### src/rtl/riscv_uart_programmer.sv
// riscv_uart_programmer
// UART boot-loader front end. Receives a length-prefixed byte stream
// (2 length bytes, little-endian N, then N little-endian 32-bit words) and
// drives the upg_* programming interface with one write strobe per word.
//
// Optional feature macro: UPG_CHECKSUM_EN
//   When defined, one trailing byte carrying the XOR of all payload bytes
//   must follow the last word; a mismatch flags upg_err_o instead of done.
//
// Ports:
//   clk           single clock, also forwarded on upg_clk_o
//   rst_n         asynchronous active-low reset
//   rx_i          UART serial input (idle high, asynchronous)
//   prog_start_i  level; starts a session when sampled in P_IDLE / P_DONE
//   upg_rst_o     high while no session is active
//   upg_clk_o     copy of clk
//   upg_wen_o     one-cycle word write strobe
//   upg_adr_o     14-bit word address, held until the next write
//   upg_dat_o     32-bit write data, held until the next write
//   upg_done_o    session completed
//   upg_err_o     sticky length / checksum error
//   frame_err_o   sticky bad-stop-bit indication
module riscv_uart_programmer #(
  parameter int CLKS_PER_BIT = 87,
  parameter int MAX_WORDS    = 16384
) (
  input  logic        clk,
  input  logic        rst_n,
  input  logic        rx_i,
  input  logic        prog_start_i,
  output logic        upg_rst_o,
  output logic        upg_clk_o,
  output logic        upg_wen_o,
  output logic [13:0] upg_adr_o,
  output logic [31:0] upg_dat_o,
  output logic        upg_done_o,
  output logic        upg_err_o,
  output logic        frame_err_o
);

  localparam int CW = $clog2(CLKS_PER_BIT + 1);
  localparam logic [CW-1:0] FULL_BIT = CW'(CLKS_PER_BIT);
  localparam logic [CW-1:0] HALF_BIT = CW'(CLKS_PER_BIT / 2);
  localparam logic [16:0]   MAX_N    = 17'(MAX_WORDS);

  typedef enum logic [1:0] {R_IDLE, R_START, R_DATA, R_STOP} rx_state_t;

  typedef enum logic [2:0] {
    P_IDLE, P_LEN0, P_LEN1, P_WORD,
`ifdef UPG_CHECKSUM_EN
    P_CSUM,
`endif
    P_DONE
  } p_state_t;

  // ---------------- RX front end ----------------
  logic            rx_meta, rx_sync;
  rx_state_t       r_state;
  logic [CW-1:0]   bit_cnt;
  logic [2:0]      bit_idx;
  logic [7:0]      rx_shift;
  logic            byte_valid;
  logic            frame_bad;

  // Both synchronizer flops reset to the idle (high) line level so reset
  // release never looks like a start bit.
  always_ff @(posedge clk or negedge rst_n) begin
    if (!rst_n) begin
      rx_meta <= 1'b1;
      rx_sync <= 1'b1;
    end else begin
      rx_meta <= rx_i;
      rx_sync <= rx_meta;
    end
  end

  // The bit counter expires when it reaches 1, so a load of K means the
  // sample is taken K cycles later: half a bit lands mid start bit, then a
  // full bit per data/stop sample keeps sampling centred.
  always_ff @(posedge clk or negedge rst_n) begin
    if (!rst_n) begin
      r_state    <= R_IDLE;
      bit_cnt    <= '0;
      bit_idx    <= '0;
      rx_shift   <= '0;
      byte_valid <= 1'b0;
      frame_bad  <= 1'b0;
    end else begin
      byte_valid <= 1'b0;
      frame_bad  <= 1'b0;
      case (r_state)
        R_IDLE: begin
          if (!rx_sync) begin
            r_state <= R_START;
            bit_cnt <= HALF_BIT;
          end
        end
        R_START: begin
          if (bit_cnt == CW'(1)) begin
            if (rx_sync) begin
              r_state <= R_IDLE;
            end else begin
              r_state <= R_DATA;
              bit_cnt <= FULL_BIT;
              bit_idx <= '0;
            end
          end else begin
            bit_cnt <= bit_cnt - CW'(1);
          end
        end
        R_DATA: begin
          if (bit_cnt == CW'(1)) begin
            rx_shift <= {rx_sync, rx_shift[7:1]};
            bit_cnt  <= FULL_BIT;
            if (bit_idx == 3'd7) r_state <= R_STOP;
            else                 bit_idx <= bit_idx + 3'd1;
          end else begin
            bit_cnt <= bit_cnt - CW'(1);
          end
        end
        R_STOP: begin
          if (bit_cnt == CW'(1)) begin
            if (rx_sync) byte_valid <= 1'b1;
            else         frame_bad  <= 1'b1;
            r_state <= R_IDLE;
          end else begin
            bit_cnt <= bit_cnt - CW'(1);
          end
        end
        default: r_state <= R_IDLE;
      endcase
    end
  end

  // ---------------- Protocol FSM ----------------
  p_state_t      p_state;
  logic [7:0]    len_lo;
  logic [15:0]   len_q;
  logic [15:0]   len_in;
  logic [14:0]   word_idx;
  logic [1:0]    byte_idx;
  logic [23:0]   word_buf;
`ifdef UPG_CHECKSUM_EN
  logic [7:0]    csum;
`endif

  // rx_shift holds the last byte until the next frame's data bits arrive,
  // well after byte_valid has been consumed.
  assign len_in     = {rx_shift, len_lo};
  assign upg_rst_o  = (p_state == P_IDLE);
  assign upg_done_o = (p_state == P_DONE);
  assign upg_clk_o  = clk;

  // The end-of-payload check runs in the strobe cycle, when word_idx has
  // already advanced, which places done one cycle after the last strobe.
  always_ff @(posedge clk or negedge rst_n) begin
    if (!rst_n) begin
      p_state     <= P_IDLE;
      len_lo      <= '0;
      len_q       <= '0;
      word_idx    <= '0;
      byte_idx    <= '0;
      word_buf    <= '0;
      upg_wen_o   <= 1'b0;
      upg_adr_o   <= '0;
      upg_dat_o   <= '0;
      upg_err_o   <= 1'b0;
      frame_err_o <= 1'b0;
`ifdef UPG_CHECKSUM_EN
      csum        <= '0;
`endif
    end else begin
      upg_wen_o <= 1'b0;
      if (frame_bad) frame_err_o <= 1'b1;
      case (p_state)
        P_IDLE, P_DONE: begin
          // A start here overrides any byte arriving in the same cycle.
          if (prog_start_i) begin
            p_state     <= P_LEN0;
            word_idx    <= '0;
            byte_idx    <= '0;
            upg_err_o   <= 1'b0;
            frame_err_o <= 1'b0;
`ifdef UPG_CHECKSUM_EN
            csum        <= '0;
`endif
          end
        end
        P_LEN0: begin
          if (byte_valid) begin
            len_lo  <= rx_shift;
            p_state <= P_LEN1;
          end
        end
        P_LEN1: begin
          if (byte_valid) begin
            len_q <= len_in;
            if ({1'b0, len_in} > MAX_N) begin
              upg_err_o <= 1'b1;
              p_state   <= P_IDLE;
            end else if (len_in == 16'd0) begin
`ifdef UPG_CHECKSUM_EN
              p_state <= P_CSUM;
`else
              p_state <= P_DONE;
`endif
            end else begin
              p_state <= P_WORD;
            end
          end
        end
        P_WORD: begin
          if (upg_wen_o && ({1'b0, word_idx} == len_q)) begin
`ifdef UPG_CHECKSUM_EN
            p_state <= P_CSUM;
`else
            p_state <= P_DONE;
`endif
          end else if (byte_valid) begin
`ifdef UPG_CHECKSUM_EN
            csum <= csum ^ rx_shift;
`endif
            byte_idx <= byte_idx + 2'd1;
            if (byte_idx == 2'd3) begin
              upg_wen_o <= 1'b1;
              upg_adr_o <= word_idx[13:0];
              upg_dat_o <= {rx_shift, word_buf};
              word_idx  <= word_idx + 15'd1;
            end else begin
              word_buf <= {rx_shift, word_buf[23:8]};
            end
          end
        end
`ifdef UPG_CHECKSUM_EN
        P_CSUM: begin
          if (byte_valid) begin
            if (rx_shift == csum) begin
              p_state <= P_DONE;
            end else begin
              upg_err_o <= 1'b1;
              p_state   <= P_IDLE;
            end
          end
        end
`endif
        default: p_state <= P_IDLE;
      endcase
    end
  end

endmodule
### config.mk
export PLATFORM = asap7
export DESIGN_NAME = riscv_uart_programmer
export DESIGN_NICKNAME = d
export VERILOG_FILES = /design/src/rtl/riscv_uart_programmer.sv
export SDC_FILE = /design/constraint.sdc
export NUM_CORES = 1
export LEC_CHECK = 0
export BUFFER_PORTS_ARGS = -buffer_cell BUFx3_ASAP7_75t_R
export CORE_UTILIZATION = 45
export CORNER = TC
export DETAILED_ROUTE_END_ITERATION = 8
export PLACE_DENSITY_LB_ADDON = 0.12
export SLEW_MARGIN = 40
export SYNTH_ARGS = -nofsm -noshare
export SYNTH_HDL_FRONTEND = slang
export SYNTH_SLANG_ARGS = --single-unit
### constraint.sdc
# times in ps, capacitances in fF
create_clock -name clk -period 590 [get_ports clk]
set_input_delay 118 -clock clk [delete_from_list [all_inputs] [get_ports clk]]
set_output_delay 118 -clock clk [all_outputs]
set_load 1 [all_outputs]
# Word-level counts from Yosys, hierarchy flattened
# Index checks and enable logic that the tools add are counted.
[word_totals]
ff_bits = 141
input_bits = 4
output_inout_bits = 52
elab_cells = 125
[classes]
addsub = 4
order_cmp = 1
n_eq_ne = 28
muxes = 51
bitwise = 2
n_reduce_logical = 20
[op_table]
columns = ["op", "n"]
rows = [
  ["2-to-1 mux 15 bit", 4],
  ["2-to-1 mux 7 bit", 5],
  ["!= test 2 bit (second input constant)", 16],
  ["2-to-1 mux 3 bit", 10],
  ["case mux 15 bit (2 select lines)", 1],
  ["case mux 7 bit (4 select lines)", 1],
  ["AND reduction 4 bit", 5],
  ["2-to-1 mux 2 bit", 9],
  ["== test 15 x 16 -> 1 bit", 1],
  ["> comparator 16 x 15 -> 1 bit (second input constant)", 1],
  ["zero test 16 bit", 1],
  ["2-to-1 mux 1 bit", 16],
  ["adder 15 x 1 -> 15 bit (second input constant)", 1],
  ["AND reduction 5 bit", 3],
  ["case mux 3 bit (4 select lines)", 1],
  ["case mux 2 bit (4 select lines)", 1],
  ["== test 7 x 1 -> 1 bit (second input constant)", 1],
  ["subtractor 7 x 1 -> 7 bit (second input constant)", 1],
  ["== test 2 bit (second input constant)", 3],
  ["== test 3 x 2 -> 1 bit (second input constant)", 2],
  ["== test 3 bit (second input constant)", 2],
  ["case mux 3 bit (2 select lines)", 1],
  ["AND reduction 2 bit", 3],
  ["nonzero test 2 bit", 3],
  ["other kinds (13)", 14],
]

# Logic depth before layout (Yosys ltp)
# Gate-level depths: netlist (run 1).
[depth]
depth_word = 5
ltp_mapped = 9
mapped_depth_nobuf = 7

==> results of run 1 <==
==> synth_stat cells, types with 5 or more instances <==
cell                     instances  area share [%]
AO221x1_ASAP7_75t_R             13             1.9
DFFASRHQNx1_ASAP7_75t_R        141              52
BUFx2_ASAP7_75t_R               41             2.9
AO21x1_ASAP7_75t_R              22             1.9
NAND2x1_ASAP7_75t_R             20             1.7
AOI21x1_ASAP7_75t_R             88              10
OA21x2_ASAP7_75t_R              29             2.9
XOR2x2_ASAP7_75t_R              10             1.6
INVx1_ASAP7_75t_R               90             3.8
AND2x2_ASAP7_75t_R               7            0.60
AND4x1_ASAP7_75t_R              45             4.5
AND3x1_ASAP7_75t_R              69             5.9
AOI22x1_ASAP7_75t_R              5            0.71
OR2x2_ASAP7_75t_R                7            0.60
OR3x1_ASAP7_75t_R               26             2.2
NOR2x1_ASAP7_75t_R              16             1.4
OAI21x1_ASAP7_75t_R              8            0.91
==> state kept, by name (all words and copies together) (netlist names) <==
signal	flops
rx_sync	1
upg_err_o	1
frame_err_o	1
word_buf	24
rx_shift	8
upg_adr_o	14
bit_idx	3
p_state	3
upg_wen_o	1
bit_cnt	7
len_q	16
len_lo	8
word_idx	15
frame_bad	1
r_state	2
byte_valid	1
rx_meta	1
upg_dat_o	32
byte_idx	2
==> critical path, stage by stage <==
cell                delay (ps)
BUFx4_ASAP7_75t_R           43
BUFx10_ASAP7_75t_R          37
BUFx3_ASAP7_75t_R           20
==> power by group <==
group	leakage (nW)	total, W	switching (W)	internal [W]
Sequential	20.3	0.000198	0.0000184	0.000180
Combinational	70.1	0.000122	0.0000735	0.0000484
Clock	7.78	0.000286	0.000120	0.000166
==> worst paths after layout <==
path | startpoint | end | cells after the start
max reg2reg | word_idx[4]$_DFFE_PN0P_ | p_state[2]$_DFFE_PN0P_ | 9
min | rx_i | rx_meta$_DFF_PN1_ | 1
max in group asynchronous | rst_n | upg_dat_o[15]$_DFFE_PN0P_ | 2
min reg2reg | rx_meta$_DFF_PN1_ | rx_sync$_DFF_PN1_ | 1
min in group asynchronous | rst_n | rx_shift[3]$_DFFE_PN0P_ | 1
max | clk | upg_clk_o | 3
==> metal layers <==
metal | part of all wire, % | GRT usage [%]
M6 | 0 | 0
M7 | 0 | 0
M3 | 50 | 16.4
M5 | 2.1 | 2.04
M4 | 7.6 | 2.24
M2 | 40 | 19.5
==> cell type report <==
class | instances | area, um^2
repair buffers | 69 | 7.76
tie cells | 141 | 6.17
clock inverters | 9 | 0.860
clock buffers | 24 | 4.55
inverters | 91 | 4.01
multi-input cells | 392 | 41.2
well taps | 110 | 3.21
fillers | 1163 | 102
flip-flops and latches | 141 | 53.5
==> cell families (layout without fill, tap and decap cells) <==
kind of cell	count (synthesis)	after routing	share of synthesized area [%]
and+or+nand+nor	206	206	18.9
other	1	141	0.0428
buffers and inverters	137	193	7.47
xor gates and xnor gates	11	11	1.72
DFF	141	141	52.3
AOI/OAI and AO/OA	175	175	19.7
==> metrics by stage <==
step	instance area, um^2	hold slack (ps)	worst slack (ps)	utilization, %
6_report	121	33.3	71.2	54.3
5_1_grt	121	27.8	65.9	54.3
4_1_cts	120	31.3	70.0	53.7
3_5_place_dp	114	47.5	163	51.3
3_3_place_gp	113	47.1	154	50.8
2_1_floorplan	108	46.6	161	-
==> run summary, run 1 <==
For this design the ratio of total power to cell area is 5010 mW/mm^2. Minimum setup slack among reg-to-reg paths: 164 ps. TritonCTS built the clock tree. STA puts the critical path data required time at 472 ps. Gates resized during post-CTS repair numbered 0. The flow ran to the end, and the final reports show no timing, DRC or antenna violations. The tools report the arrival time of the worst setup path as 401 ps.

The synthesized design contains 141 register bits. For this run, design rule violations remaining after detail routing come to 0. The number of I/O pins is 56, and the leakage power is 98.2 nW.

The share of the Yosys chip area taken by registers is 52.3%. For the maximum root-to-sink buffer count, the log shows 2. The worst setup path is of the clock port to output pin kind. The clock insertion delay at the later pin of the skew report is 84 ps. The kind of launch point of the worst setup path is a clock port. For the number of endpoints with negative hold slack in the final report, the log shows 0. The tools report the total setup buffers inserted after CTS as 0.

After synthesis, the share of flip-flops with an asynchronous set or reset is 100%. The run gives 223 um^2 as the placeable core region. The via-per-instance ratio came out at 6.98. The tools report the total number of yosys warnings as 1.

Summed over all layers, the global routing overflow is 0. Adding up every negative setup slack in the final design gives 0 ps. The tools report the number of buffers inserted for hold repair after clock tree synthesis as 0. Summed over all nets, the half-perimeter wirelength after detailed placement is 1.32 mm.

In the global route stage, overall resource usage came out at 8.19%. The clock root buffer master was BUFx4_ASAP7_75t_R. The post-route netlist has 18.7% of its cells at a drive strength greater than 1. Along the worst path, the maximum fanout reaches 16. The die covers 292 um^2. Dividing the detail-routed wire length by the instance count gives 1.94 um. Post-route non-filler standard cell count: 977. For this configuration, the core starts out at a cell density of 45.9%. The first global-routing pass estimated 3.12 mm of wire. The layout-stage area growth over the synthesis result was 18.4%. The CTS buffer count was 17; the count of final setup violators was 0. For the post-synthesis instance area, the log shows 102 um^2.

Setup repair after global routing left no endpoint under its margin. The width of the chip works out to 17.1 um. The most frequently used flop master after synthesis was DFFASRHQNx1_ASAP7_75t_R. CTS H-tree depth: 4.

After clock tree synthesis, the clock-pin slew on the worst setup and hold paths is 16 ps. The top cell types in the final layout, fill and taps aside, are 141 x DFFASRHQNx1_ASAP7_75t_R, 141 x TIEHIx1_ASAP7_75t_R, 90 x INVx1_ASAP7_75t_R, 88 x AOI21x1_ASAP7_75t_R, 69 x AND3x1_ASAP7_75t_R. The detail route stage leaves a number of antenna-violating nets equal to 0.

Summing internal, switching and leakage power gives 0.000607 W. For the count of unique library cells instantiated by Yosys, the log shows 35. The number of slew-limit violations in the final report was 0. At the pin with the least slew margin, the transition time is 172 ps. Summed over all nets, wire length on M3 after detailed routing comes to 951 um. The net count reported at finish came out at 858. Counting tap cells, the placed design contains a total of 941 instances. Before antenna repair, the detailed router went through 4 iterations. Clock skew on the completed layout was measured at 6.00 ps.

In the final routing, the length of wire on M2 measures 755 um. For this block, the initial DRC count from the detailed router was 202. The reported max-cap violation count is 0, and the headroom to the max-slew limit is 46.2%.

Averaged over all synthesized cells, the footprint is 0.152 um^2. Kind of path behind the tightest hold check: input pin to register. The overall die height is 17.1 um.

The antenna diode count came out at 0. Via count of the first global-routing pass: 6,308. For the total M4 wirelength after detailed routing, the log shows 143 um.

The congestion estimate from routability-driven global placement came to 0.552. STA classifies the critical path endpoint as an output pin. Total routed wirelength: 1.89 mm. The site row count was 55; the gate count after technology mapping was 671.

The count of buffers added on input and output ports is 55. For this block, the via count after detailed routing is 6,818. The tools report the maximum number of pins on one net before global-route repair as 91.

The worst IR drop on VDD came out at 1.77 mV.
No activity file was read; power rests on OpenSTA's default activity.
==> inputs of run 2 (changes only) <==
--- a/config.mk
+++ b/config.mk
@@ -5,6 +5,7 @@
 export SDC_FILE = /design/constraint.sdc
 export NUM_CORES = 1
 export LEC_CHECK = 0
+export ABC_AREA = 1
 export BUFFER_PORTS_ARGS = -buffer_cell BUFx3_ASAP7_75t_R
 export CORE_UTILIZATION = 45
 export CORNER = TC
==> run 2 against run 1 <==
Effect of this change: critical path depth unchanged; total power shrank 9.3%; die area increased by 11%; clock skew rose by 3.8 ps; highest routed layer unchanged.
==> run summary, run 2 <==
The post-synthesis instance area came out at 115 um^2. The endpoint of the worst register-to-register path was upg_dat_o[3]$_DFFE_PN0P_. Dividing the detail-routed via count by the number of cells gives 6.25. The analysis attributes to cell leakage a power of 111 nW. The clock reaches the later pin of the worst-skew pair after 88 ps. The tree is rooted in a BUFx4_ASAP7_75t_R.

During placement, the flow inserted port buffers numbering 55. The mean instance size in the synthesized netlist is 0.144 um^2, and the worst setup slack after placement is 163 ps. TritonCTS built the clock tree. The reg-to-reg critical path startpoint was word_idx[1]$_DFFE_PN0P_.

The number of buffers inserted for hold repair after clock tree synthesis was 0; the flip-flop count of the largest register, all copies and words added was 32. Data on the critical path is required at its endpoint by 472 ps. The via count of the first global-routing pass was 6,481. Synthesis produced 797 cells. Setup violations remaining at the end of the flow were counted as 0. The run gives 46.6% as the sequential cell area fraction in the yosys report. In the layout the commonest cells are 141 x DFFASRHQNx1_ASAP7_75t_R, 141 x TIEHIx1_ASAP7_75t_R, 129 x NAND2x1_ASAP7_75t_R, 117 x INVx1_ASAP7_75t_R, 74 x NOR2x1_ASAP7_75t_R. The final weighted congestion in routability-driven placement came out at 0.542. In the final timing run, aggregate negative setup slack is 0 ps. The HPWL after detailed placement is 1.38 mm. The DRC violation total after the first TritonRoute iteration came out at 147.

Across the run, the number of max-cap violations was 0. In this run the tightest slew margin relative to its limit is 46.1%. Kind of launch point of the worst setup path: a clock port. In this run the worst path has a maximum fanout of 16.

The flip-flop and latch count after synthesis was 141. The startpoint of the lowest-slack hold path was rx_i. From synthesis to final layout, the design area changed by 17.1%. The run gives 66.3 ps as the final setup slack of the worst path. Hold is met by 31.4 ps.

For the pin with the worst max-slew slack, the measured transition is 172 ps. The run gives 0 as the number of endpoints with negative hold slack in the final report. From left edge to right edge, the die measures 18.0 um. In this run the core area contains 58 standard-cell rows. The first detailed-routing pass took 3 iterations. After the last flow step, the layout net total stands at 991. By count the netlist is led by 141 x DFFASRHQNx1_ASAP7_75t_R, 129 x NAND2x1_ASAP7_75t_R, 118 x INVx1_ASAP7_75t_R, 74 x NOR2x1_ASAP7_75t_R, 62 x OAI21x1_ASAP7_75t_R. For the post-route non-filler standard cell count, the log shows 1,116. The overall die height is 18.0 um. The CTS H-tree depth is 4. For this design the ratio of total power to cell area is 4100 mW/mm^2. The first-pass GRT wire length was 3.32 mm; the placeable core region was 249 um^2. Between clock sinks in the finished design, the worst skew comes to 9.77 ps. The arrival time of the worst setup path came out at 406 ps.

The synthesized design spends more area on one cell type than any other, namely DFFASRHQNx1_ASAP7_75t_R. The setup path with the least slack is of type clock port to output pin. The register containing the most flip-flops in the final layout was upg_dat_o.

The average wire per standard cell works out to 1.81 um. The fraction of final layout cells sized beyond drive strength 1 came out at 19.4%. Setup slack on the worst reg-to-reg path comes out at 183 ps. 56 I/O pins were placed. For this run, design rule violations remaining after detail routing come to 0. Among all flip-flop cells after synthesis, the most frequent one is DFFASRHQNx1_ASAP7_75t_R.

By area the synthesized netlist is led by DFFASRHQNx1_ASAP7_75t_R 47%, NAND2x1_ASAP7_75t_R 9.8%, OAI21x1_ASAP7_75t_R 6.3%. The flow ran to the end, and the final reports show no timing, DRC or antenna violations. Global routing used 7.95% of the available tracks across all layers. The initial utilization of the core area, before any placement, comes to 45.9%. The run gives 0 as the number of nets still failing antenna checks after routing. The antenna diode count was 0; the area share of the largest cell type after synthesis was 46.6%. Setup repair after global routing left no endpoint under its margin. The number of placed instances, taps included, is 1,078.

Cell with the most instances after synthesis: DFFASRHQNx1_ASAP7_75t_R. For the worst flop-to-flop path, the logic depth is 9. Tracing the worst setup path back leads to its startpoint at clk.

The logs give 322 um^2 for the die outline area and 2.02 mm for the total routed wirelength. The worst-case IR drop observed on VDD is 1.85 mV. The clock passes through at most 2 buffers.

The run gives 6,980 as the via count of the routed design. The tools report the destination of the critical timing path as upg_clk_o. Category of the worst setup path capture point: an output pin. The largest registers in the layout are upg_dat_o x32, word_buf x24, len_q x16. The number of setup buffers added after CTS is 0. Entering global routing, the biggest net connects 62 pins. Kind of path behind the tightest hold check: input pin to register. The logs give 17 for the CTS buffer count and 0 for the total congestion overflow after global routing.

After clock tree synthesis, the repair step resized 0 gates. The share of synthesized registers carrying an async set or reset works out to 100%. The number of different library cells used by synthesis comes to 28. After clock tree synthesis, the clock-pin slew on the worst setup and hold paths is 17 ps. The number of slew-limit violations in the final report is 0, and the total number of yosys warnings is 1.
==> run 2: cell types whose count changed in the layout (fill, tap and decap cells not counted), sizes merged, moves of 36 or more <==
cell   delta
AOI21    -74
NOR2     +58
AND3     -36
OAI21    +54
AO21     +37
NAND2   +126
AND4     -40
==> run 2: cell type report <==
class | instances | area (um^2)
well taps | 116 | 3.38
multi-input cells | 498 | 52.2
tie cells | 141 | 6.17
inverters | 118 | 5.18
flip-flops and latches | 141 | 53.5
fillers | 1361 | 115
clock inverters | 14 | 2.52
clock buffers | 19 | 3.66
repair buffers | 69 | 7.60
==> run 2: cells by family (layout without fill, tap and decap cells) <==
group / Yosys count / count (layout) / synth area share (%)
buffers and inverters: 157 / 220 / 7.72
flip-flops: 141 / 141 / 46.6
XOR/XNOR: 46 / 46 / 6.53
AO/OA/AOI/OAI: 162 / 162 / 14.9
other: 1 / 141 / 0.0382
AND/OR/NAND/NOR: 290 / 290 / 24.1
==> run 2: worst min path at each step <==
stage          cells past startpoint           endpoint
5_1_grt                            1  rx_meta$_DFF_PN1_
3_5_place_dp                       1  rx_sync$_DFF_PN1_
2_1_floorplan                      1  rx_sync$_DFF_PN1_
4_1_cts                            1  rx_meta$_DFF_PN1_
6_report                           1  rx_meta$_DFF_PN1_
3_3_place_gp                       1  rx_sync$_DFF_PN1_
==> run 2: routing by layer <==
metal  global-route usage [%]  routed length (um)
M2                       19.2                 843
M4                       2.28                 122
M3                       15.9                1020
M5                       1.48                  33
M6                          0                   0
M7                          0                   0
==> run 2: stage by stage <==
| step | area [um^2] | util (%) | total power [W] |
|---|---|---|---|
| CTS | 132 | 53.1 | 0.000552 |
| floorplan | 121 | - | 0.000264 |
| global placement | 126 | 50.5 | 0.000275 |
| finish | 134 | 53.8 | 0.000550 |
| detailed placement | 126 | 50.6 | 0.000276 |
| global route | 134 | 53.8 | 0.000569 |
==> run 2: power by group <==
part | internal [W] | total [W] | leakage [nW] | switching [W]
clock | 0.000143 | 0.000281 | 7.34 | 0.000138
sequential | 0.000185 | 0.000194 | 21.5 | 0.00000986
combinational | 0.0000331 | 0.0000746 | 82.7 | 0.0000414
==> run 2: worst max-delay path, stage by stage <==
cell and delay, ps:
BUFx4_ASAP7_75t_R 42, BUFx10_ASAP7_75t_R 40, BUFx3_ASAP7_75t_R 20
==> inputs of run 3 (changes only) <==
--- a/config.mk
+++ b/config.mk
@@ -10,6 +10,7 @@
 export CORE_UTILIZATION = 45
 export CORNER = TC
 export DETAILED_ROUTE_END_ITERATION = 8
+export MAX_ROUTING_LAYER = M5
 export PLACE_DENSITY_LB_ADDON = 0.12
 export SLEW_MARGIN = 40
 export SYNTH_ARGS = -nofsm -noshare
==> run 3 against run 2 <==
Effect of this change: total power increased by 1.3%; cell count about the same; sequential share of layout area decreased by 0.16 points; sequential power about the same; cell area increased by 0.40%; critical endpoint unchanged.
==> run summary, run 3 (synthesis gave the netlist of run 2 again) <==
The flow ran to the end, and the final reports show no timing, DRC or antenna violations. The net count reported at finish is 990, and the clock input transition at the sequential cells of the worst setup and hold paths is 17 ps. For the headroom to the max-slew limit, the log shows 46.0%. Summing internal, switching and leakage power gives 0.000557 W. For the number of remaining DRC errors, the log shows 0.

The run gives 102 as the DRC violation total after the first TritonRoute iteration. Wires add up to 2.01 mm. Highest fanout seen on the critical path: 16. For this design, the slowest cell found on the critical path is BUFx4_ASAP7_75t_R.

For this run, the detailed router's first-pass iteration total came to 3. The worst stage delay on the critical path works out to 43 ps. The flip-flop count of the largest register, all copies and words added came out at 32.

Clock tree synthesis inserted a total of 17 buffers. STA puts the critical path data arrival time at 403 ps. The die is 18.0 um tall. The finished layout holds 1,115 standard cells, fillers aside.

Summing over every cut layer, the via total after detailed routing is 7,027. Between clock sinks in the finished design, the worst skew comes to 6.43 ps. The library cells used most frequently in the layout, excluding fill and tap cells, are 141 x DFFASRHQNx1_ASAP7_75t_R, 141 x TIEHIx1_ASAP7_75t_R, 129 x NAND2x1_ASAP7_75t_R, 117 x INVx1_ASAP7_75t_R, 74 x NOR2x1_ASAP7_75t_R.

In this run the worst hold path is classified as input pin to register. Most used routing layer in global routing: M2. The number of endpoints with negative hold slack in the final report was 0; the register area was 53.5 um^2. The antenna diode count came out at 0. The largest registers in the layout are upg_dat_o x32, word_buf x24, len_q x16. The kind of cell with the highest combined delay along the critical path is buffers and inverters. The run gives 0 as the number of buffers inserted for hold repair after clock tree synthesis. Walking the worst path, the cells encountered are BUFx4 > BUFx10 > BUFx3. The critical path class is clock port to output pin.

From left edge to right edge, the die measures 18.0 um. Pin placement for this block handled 56 I/O pins. The HPWL after detailed placement is 1.39 mm. CTS placed an instance of BUFx4_ASAP7_75t_R at the clock tree root. The via-per-instance ratio came out at 6.30. Port buffering added 55 buffers. The reported max-cap violation count was 0. Setup total negative slack on the finished layout was measured at 0 ps. The count of final setup violators was 0; the fraction of final layout cells sized beyond drive strength 1 was 19.3%. Die outline area: 322 um^2. The tools report the final worst hold slack as 31.1 ps.

Fill cells in the final layout number 1,375. The logs give 10.2% for the total track usage and 19.2% for the M2 usage. The leakage power is 111 nW. STA classifies the critical path startpoint as a clock port. The cell count after placement was 1,080; the post-cts resize count was 0. TritonCTS built the clock tree. Entering global routing, the biggest net connects 62 pins.

Global routing consumed, on the M3 layer, 15.8% of the routing resources. The logs give 0 for the number of nets still failing antenna checks after routing and 1.75 mV for the worst IR drop on VDD. The total setup buffers inserted after CTS is 0.

The layout-stage area growth over the synthesis result works out to 17.6%. The tools report the via count of the first global-routing pass as 6,511. The register containing the most flip-flops in the final layout is upg_dat_o. Data on the critical path is required at its endpoint by 472 ps. Setup repair after global routing left no endpoint under its margin. The run gives 1.76% as the M4 track demand over resource in global routing. Once the floorplan was initialized, standard cells occupied 45.9% of the core. The transition time at the pin with the least slew margin was 173 ps; the average wire per standard cell was 1.80 um. For this run the aggregate overflow at the end of global routing stands at 0. The congestion estimate from routability-driven global placement came to 0.576. The floorplan has 58 rows. No sink is reached through more buffers than the 2 on the longest clock path. Clock latency on the worst-skew pair, taken at its later pin, is 86 ps. In the final layout, the multi-input gates occupy 52.2 um^2.

The buffer and inverter count on the worst path was 3; the CTS H-tree depth was 4. Dividing total power by cell area gives a power density of 4140 mW/mm^2. Once layout is complete, the utilization of the core stands at 54.0%. For the number of slew-limit violations in the final report, the log shows 0. STA classifies the critical path endpoint as an output pin. The placeable core region was 249 um^2; the first-pass GRT wire length was 3.28 mm.
==> run 3: cell types whose count changed in the layout (fill, tap and decap cells not counted), moves of 2 or more <==
cell,delta
CKINVDCx5p33_ASAP7_75t_R,+2
INVx4_ASAP7_75t_R,-2
INVx3_ASAP7_75t_R,-2
CKINVDCx6p67_ASAP7_75t_R,+2
==> run 3: final timing paths <==
check	from	to	slack, ps	depth (start not counted)
worst max-delay path	clk	upg_clk_o	69	3
worst min-delay path	rx_i	rx_meta$_DFF_PN1_	31	1
worst max register to register	p_state[1]$_DFFE_PN0P_	upg_dat_o[5]$_DFFE_PN0P_	184	8
worst min register to register	rx_meta$_DFF_PN1_	rx_sync$_DFF_PN1_	46	1
max in group asynchronous	rst_n	rx_meta$_DFF_PN1_	410	2
min in group asynchronous	rst_n	r_state[1]$_DFFE_PN0P_	44	1
==> run 3: layout make-up <==
type | instances | area share, %
clock buffers | 19 | 2.72
clock inverters | 14 | 2.51
inverters | 118 | 3.84
multi-input cells | 498 | 38.8
flip-flops and latches | 141 | 39.7
well taps | 116 | 2.51
tie cells | 141 | 4.58
repair buffers | 68 | 5.40
==> run 3: stage by stage <==
step	setup slack (ps)	area (um^2)
floorplan	161	121
global placement	163	126
detailed placement	163	127
CTS	68.0	134
global route	64.6	135
finish	69.2	135
==> run 3: power by group <==
part	internal, W	switching [W]
sequential	0.000184	0.00000976
clock	0.000146	0.000143
combinational	0.0000326	0.0000414
==> run 3: metal layers <==
| metal | wire length (um) | vias up |
|---|---|---|
| M7 | 0 | - |
| M6 | 0 | 0 |
| M5 | 31 | 0 |
| M4 | 96 | 48 |
| M3 | 1010 | 235 |
| M2 | 869 | 4045 |
| M1 | - | 2699 |
